==> src/rtl/rem_reconstruct_if.sv <==
// rem_reconstruct_if: start/busy/valid handshake plus operand and result bundle
interface rem_reconstruct_if #(parameter int W = 2);
    logic Start;
    logic [W:0] NumQ;
    logic [W:0] NumB;
    logic [W:0] NumR;
    logic Busy;
    logic Valid;
    logic [2*W:0] Res;
    logic zerF;
    logic negF;
    logic DZF;
    logic ErrF;
    modport master (output Start, NumQ, NumB, NumR, input Busy, Valid, Res, zerF, negF, DZF, ErrF);
    modport slave (input Start, NumQ, NumB, NumR, output Busy, Valid, Res, zerF, negF, DZF, ErrF);
endinterface

==> src/rtl/rem_reconstruct.sv <==
// rem_reconstruct: rebuilds dividend A = Q*B + R from sign-magnitude quotient, divisor and remainder
module rem_reconstruct #(parameter int W = 2) (
    input logic clk,
    input logic rst_n,
    rem_reconstruct_if.slave bus
);
    localparam int CW = $clog2(W + 1);
    typedef enum logic [1:0] {IDLE, MUL, ADD, DONE} state_t;
    state_t state, stateNext;
    logic pend;
    logic [W-1:0] qShift, magB, magR;
    logic [2*W-1:0] bShift, acc, mag;
    logic [CW-1:0] cnt;
    logic sQ, sB, sR, qNz;
    logic accept, divZero, err, resZero, sgn;
    logic validR, zerR, negR, dzR, errR;
    logic [2*W:0] resR;
    assign accept = bus.Start && !bus.Busy;
    assign divZero = magB == '0;
    assign err = (magR >= magB) || (qNz && magR != '0 && sR != (sQ ^ sB));
    assign mag = (divZero || err) ? '0 : acc;
    assign resZero = mag == '0;
    assign sgn = !resZero && (qNz ? sQ ^ sB : sR);
    assign bus.Busy = state != IDLE || pend || validR;
    assign bus.Valid = validR;
    assign bus.Res = resR;
    assign bus.zerF = zerR;
    assign bus.negF = negR;
    assign bus.DZF = dzR;
    assign bus.ErrF = errR;
    // state register; reset aborts any operation in flight
    always_ff @(posedge clk) begin
        if (!rst_n) state <= IDLE;
        else state <= stateNext;
    end
    // sequencing: a one-cycle load slot after acceptance, W multiply steps, the remainder add, then publish
    always_comb begin
        stateNext = state == IDLE ? (pend ? MUL : IDLE) :
                    state == MUL ? (cnt == CW'(W - 1) ? ADD : MUL) :
                    state == ADD ? DONE : IDLE;
    end
    // operand capture, shift-add multiply, remainder add and result/flag publication
    always_ff @(posedge clk) begin
        if (!rst_n) begin
            pend <= 1'b0;
            validR <= 1'b0;
            resR <= '0;
            zerR <= 1'b0;
            negR <= 1'b0;
            dzR <= 1'b0;
            errR <= 1'b0;
        end else begin
            pend <= accept;
            validR <= state == DONE;
            if (accept) begin
                qShift <= bus.NumQ[W-1:0];
                bShift <= {{W{1'b0}}, bus.NumB[W-1:0]};
                magB <= bus.NumB[W-1:0];
                magR <= bus.NumR[W-1:0];
                sQ <= bus.NumQ[W];
                sB <= bus.NumB[W];
                sR <= bus.NumR[W];
                qNz <= bus.NumQ[W-1:0] != '0;
                acc <= '0;
                cnt <= '0;
            end
            if (state == MUL) begin
                acc <= acc + (qShift[0] ? bShift : '0);
                qShift <= qShift >> 1;
                bShift <= bShift << 1;
                cnt <= cnt + 1'b1;
            end
            if (state == ADD) acc <= acc + {{W{1'b0}}, magR};
            if (state == DONE) begin
                resR <= {sgn, mag};
                zerR <= resZero;
                negR <= sgn;
                dzR <= divZero;
                errR <= err && !divZero;
            end
        end
    end
endmodule

==> src/flat_wrapper.sv <==
// flat-port wrapper written by rule: the top's interface ports become plain ports
module rem_reconstruct_flat 
#(parameter int W = 2)
  (clk, rst_n, bus_Start, bus_NumQ, bus_NumB, bus_NumR, bus_Busy, bus_Valid, bus_Res, bus_zerF, bus_negF, bus_DZF, bus_ErrF);
  rem_reconstruct_if #(.W(W)) bus_i ();
  input logic clk;
  input logic rst_n;
  input wire logic [$bits(bus_i.Start)-1:0] bus_Start;
  input wire logic [$bits(bus_i.NumQ)-1:0] bus_NumQ;
  input wire logic [$bits(bus_i.NumB)-1:0] bus_NumB;
  input wire logic [$bits(bus_i.NumR)-1:0] bus_NumR;
  output wire logic [$bits(bus_i.Busy)-1:0] bus_Busy;
  output wire logic [$bits(bus_i.Valid)-1:0] bus_Valid;
  output wire logic [$bits(bus_i.Res)-1:0] bus_Res;
  output wire logic [$bits(bus_i.zerF)-1:0] bus_zerF;
  output wire logic [$bits(bus_i.negF)-1:0] bus_negF;
  output wire logic [$bits(bus_i.DZF)-1:0] bus_DZF;
  output wire logic [$bits(bus_i.ErrF)-1:0] bus_ErrF;
  assign bus_i.Start = bus_Start;
  assign bus_i.NumQ = bus_NumQ;
  assign bus_i.NumB = bus_NumB;
  assign bus_i.NumR = bus_NumR;
  assign bus_Busy = bus_i.Busy;
  assign bus_Valid = bus_i.Valid;
  assign bus_Res = bus_i.Res;
  assign bus_zerF = bus_i.zerF;
  assign bus_negF = bus_i.negF;
  assign bus_DZF = bus_i.DZF;
  assign bus_ErrF = bus_i.ErrF;
  rem_reconstruct #(.W(W)) u_core (.clk(clk), .rst_n(rst_n), .bus(bus_i));
endmodule
==> config.mk <==
export PLATFORM = ihp-sg13g2
export DESIGN_NAME = rem_reconstruct_flat
export DESIGN_NICKNAME = d
export VERILOG_FILES = /design/src/rtl/rem_reconstruct_if.sv /design/src/rtl/rem_reconstruct.sv /design/src/flat_wrapper.sv
export SDC_FILE = /design/constraint.sdc
export NUM_CORES = 1
export LEC_CHECK = 0
export BUFFER_PORTS_ARGS = -buffer_cell sg13g2_buf_2
export CAP_MARGIN = 20
export CORE_AREA = 18 18 136 139
export DETAILED_ROUTE_END_ITERATION = 6
export DIE_AREA = 0 0 154 157
export PLACE_DENSITY = 0.47
export SYNTH_ARGS = -nofsm -noshare
export SYNTH_HDL_FRONTEND = slang
export SYNTH_SLANG_ARGS = --single-unit
==> constraint.sdc <==
create_clock -name clk -period 0.9 [get_ports clk]
set_input_delay 0.18 -clock clk [delete_from_list [all_inputs] [get_ports clk]]
set_output_delay 0.18 -clock clk [all_outputs]
set_load 0.1 [all_outputs]
==> results by group <==
Route
  – Via count: between 1500 and 2000
  – Metal3 WL: around 2.9 mm
  – WL per Instance: a little under 20 um
  – Initial DRT Pass Iterations: 4
  – Metal4 WL: 37 um
  – Final ANT Viol Nets: 0
  – DRC: 0
  – Final WL: approximately 6.2 mm
  – Routed vias/inst: 5.05
  – Initial drt markers: 36
  – Metal2 WL: 3.28 mm

Placed design
  – Place WS: -0.0871 ns
  – Placed cell area: approximately 3900 um2
  – Number of I/O port buffers: 22
  – Detailed Place HPWL: ~4.6 mm
  – GPL Wtd Cong: approximately 0.47

Yosys
  – Top FF cell, synth: dfrbpq_1
  – Synth Area per Inst: about 16 um2
  – Cell taking the most area after synthesis: dfrbpq_1
  – FF+latch count, synth: 32
  – Post-synthesis xor/xnor area fraction: 0.0277
  – Synth top area share: 0.499
  – Distinct cell type count after synthesis: 31
  – Synth Warn #: 1
  – Most used standard cell by instance count after synthesis: dfrbpq_1
  – Seq/Total Area, Yosys: 0.499
  – Compound-gate portion of the synthesized area: 0.138
  – Simple-gate share of the synthesized area: 0.221
  – Syn Inst Count: slightly below 200
  – Post-synth top cells: 32 x dfrbpq_1, 29 x o21ai_1, 17 x nand2_1
  – Largest family of logic cells by synthesized area: simple AND/OR/NAND/NOR gates
  – Post-synthesis mux area share: 0.0520
  – Largest cells by area after synthesis: dfrbpq_1 50%, o21ai_1 8.4%, mux2_1 5.2%
  – Mapped cell area: 3140 um2

STA
  – Fin crit share: 1.09
  – Final hold violations: 0
  – Max-slew headroom: 0.914
  – Worst-margin pin slew: ~0.22 ns
  – # setup viols final: 16
  – Slew Limit Fails: 0
  – Fin crit period: between 0.9 and 1 ns
  – Max-fanout violation count: 0
  – Fmax: 1010 MHz
  – Worst setup margin: -0.0854 ns
  – Unrepaired setup endpoints after global routing: yes
  – Clock skew: between 0.004 and 0.005 ns

Final layout
  – Antenna diodes: 0
  – Post-layout util: 0.321
  – Final Cell Area: ~4400 um2
  – Synth-to-layout area growth: 40.8%
  – Share of post-route cells with drive strength above 1: 0.259
  – Fin nets: about 320
  – Fillers: 930

Pwr
  – Leakage: a little over 600 nW
  – VDD IR max: between 8 and 9 mV
  – Register share of total power: 0.513
  – Gate power share: 0.322
  – Internal: between 3 and 4 mW
  – NetSw: about 1.3 mW
  – Sw Ratio: 0.255
  – Cell Pwr Density: 1120 nW/um2
  – Clock network power share: 0.164

Critical path
  – WP data arrival: between 1 and 1.5 ns
  – Startpoint types: register
  – Critical Path RT: slightly above 1 ns
  – Crit Path Max Fanout: 3
  – WS Path Type: register to register
  – CP Capture Type: register

Clocking
  – Worst-Skew Late Latency: about 0.23 ns
  – Root buffer cell: buf_4
  – Sink Count: 32
  – Clock slew at reported path FFs: approximately 0.04 ns
  – CTS max path bufs: 2
  – H-tree levels: 3
  – CTS buffer count: 9
  – CTS tree: done

Global route
  – First-pass GRT wire length: approximately 9.8 mm
  – Vias in the first global route: between 1500 and 2000
  – Grt ovf: 0
  – Tot GR Track Use: 0.0376
  – Largest net degree at the start of global routing: 9
  – Antenna violations before repair: 0

Min path
  – Worst hold path type: input port to register

Die
  – Die Y: roughly 160 um
  – Core region area: ~14000 um2
  – # IOs: 23
  – Starting density of the core: 0.228
  – Die Wd: roughly 150 um
  – Row count: 31
  – Tapcell Cnt: 0
  – Full die area: about 24000 um2

Status
  – Status: complete, but fails checks
  – Failing checks: setup timing

Flow run
  – MaxCap Viol Count: 0
[per-stage QoR]
stage               cells  hold WS, ns  TNS (ns)  power, mW
floorplan             224        0.268    -0.532       3.37
CTS                   306        0.125    -0.863       4.79
detailed placement    285        0.276     -1.07       3.88
global route          316        0.111     -2.92       5.27
finish                316        0.134    -0.747       4.95
global placement      285        0.275     -1.19       3.88
[repair_timing]
| action | in CTS | in global routing |
|---|---|---|
| hold buffers | 0 | 0 |
| hold endpoints to repair | 0 | 0 |
| setup buffers | 7 | 10 |
| resized for setup | 19 | 22 |
| setup endpoints to repair | 27 | 29 |
| pin swaps | 18 | 14 |
[layer usage]
metal   up-vias  GRT usage  part of all wire
Metal5        -          0                 0
Metal4        0          0            0.0060
Metal3        8     0.0646              0.46
Metal2      696     0.0888              0.53
Metal1      892          -                 -
[area by class of cell]
type                    instances  area [um2]  share of cell area
tie cells                      32         232              0.0525
inverters                      14        76.2              0.0172
flip-flops and latches         32        1590               0.359
multi-input cells             138        1430               0.323
clock buffers                  15         174              0.0394
repair buffers                 85         925               0.209
[sequential cells by signal, indices dropped and copies added (netlist names), 2 cells and up]
| signal | cells |
|---|---|
| u_core.acc | 4 |
| u_core.cnt | 2 |
| u_core.magR | 2 |
| u_core.state | 2 |
| u_core.bShift | 4 |
| u_core.magB | 2 |
| u_core.qShift | 2 |
| u_core.bus.Res | 5 |
[power groups by stage]
| stage | sequential (mW) | combinational, mW | clock (mW) |
|---|---|---|---|
| final | 2.54 | 1.59 | 0.813 |
| after global routing | 2.57 | 1.77 | 0.922 |
| after CTS | 2.54 | 1.40 | 0.848 |
| after detailed placement | 2.55 | 1.33 | 0 |
| after global placement | 2.54 | 1.33 | 0 |
| after floorplan | 2.54 | 0.828 | 0 |
[critical path, cell delays in order, from the launching register on]
cell and delay [ns]:
dfrbpq_2 0.20, a21o_1 0.13, buf_2 0.08, buf_1 0.07
and2_1 0.07, a22oi_1 0.11, a21o_1 0.14, nand4_1 0.07
[kinds of logic after synthesis]
group           after synthesis
simple gates                 78
buf+inv                      22
flops                        32
mux                           9
compound gates               45
other cells                   1
xor+xnor                      6
[path summary, 6_finish.rpt]
| check | slack [ns] | cells after the start | startpoint | end |
|---|---|---|---|---|
| hold reg to reg | 0.28 | 2 | u_core.bus.Res[0] | u_core.bus.Res[0] |
| setup / recovery | -0.09 | 7 | u_core.bShift[0] | u_core.acc[3] |
| hold / removal | 0.13 | 3 | bus_NumQ[1] | u_core.qShift[1] |
| setup reg to reg | -0.09 | 7 | u_core.bShift[0] | u_core.acc[3] |
[cell usage in the layout (no fill, tap or decap), types with 2 or more instances in the layout]
cell type  count
a21o_1         3
a21oi_1        6
a22oi_1        5
and2_1         8
buf_1         46
buf_2         29
buf_4         12
buf_8         12
dfrbpq_1      22
dfrbpq_2      10
inv_1         14
mux2_1         8
nand2_1       12
nand2_2        7
nand2b_1       6
nand3_1        6
nand4_1        3
nor2_1         9
nor2_2         2
nor2b_1        7
nor2b_2        2
nor3_2         2
nor4_1         3
o21ai_1       29
or2_1          6
tiehi         32
xnor2_1        4
xor2_1         2
(Power assumes the default switching activity.)
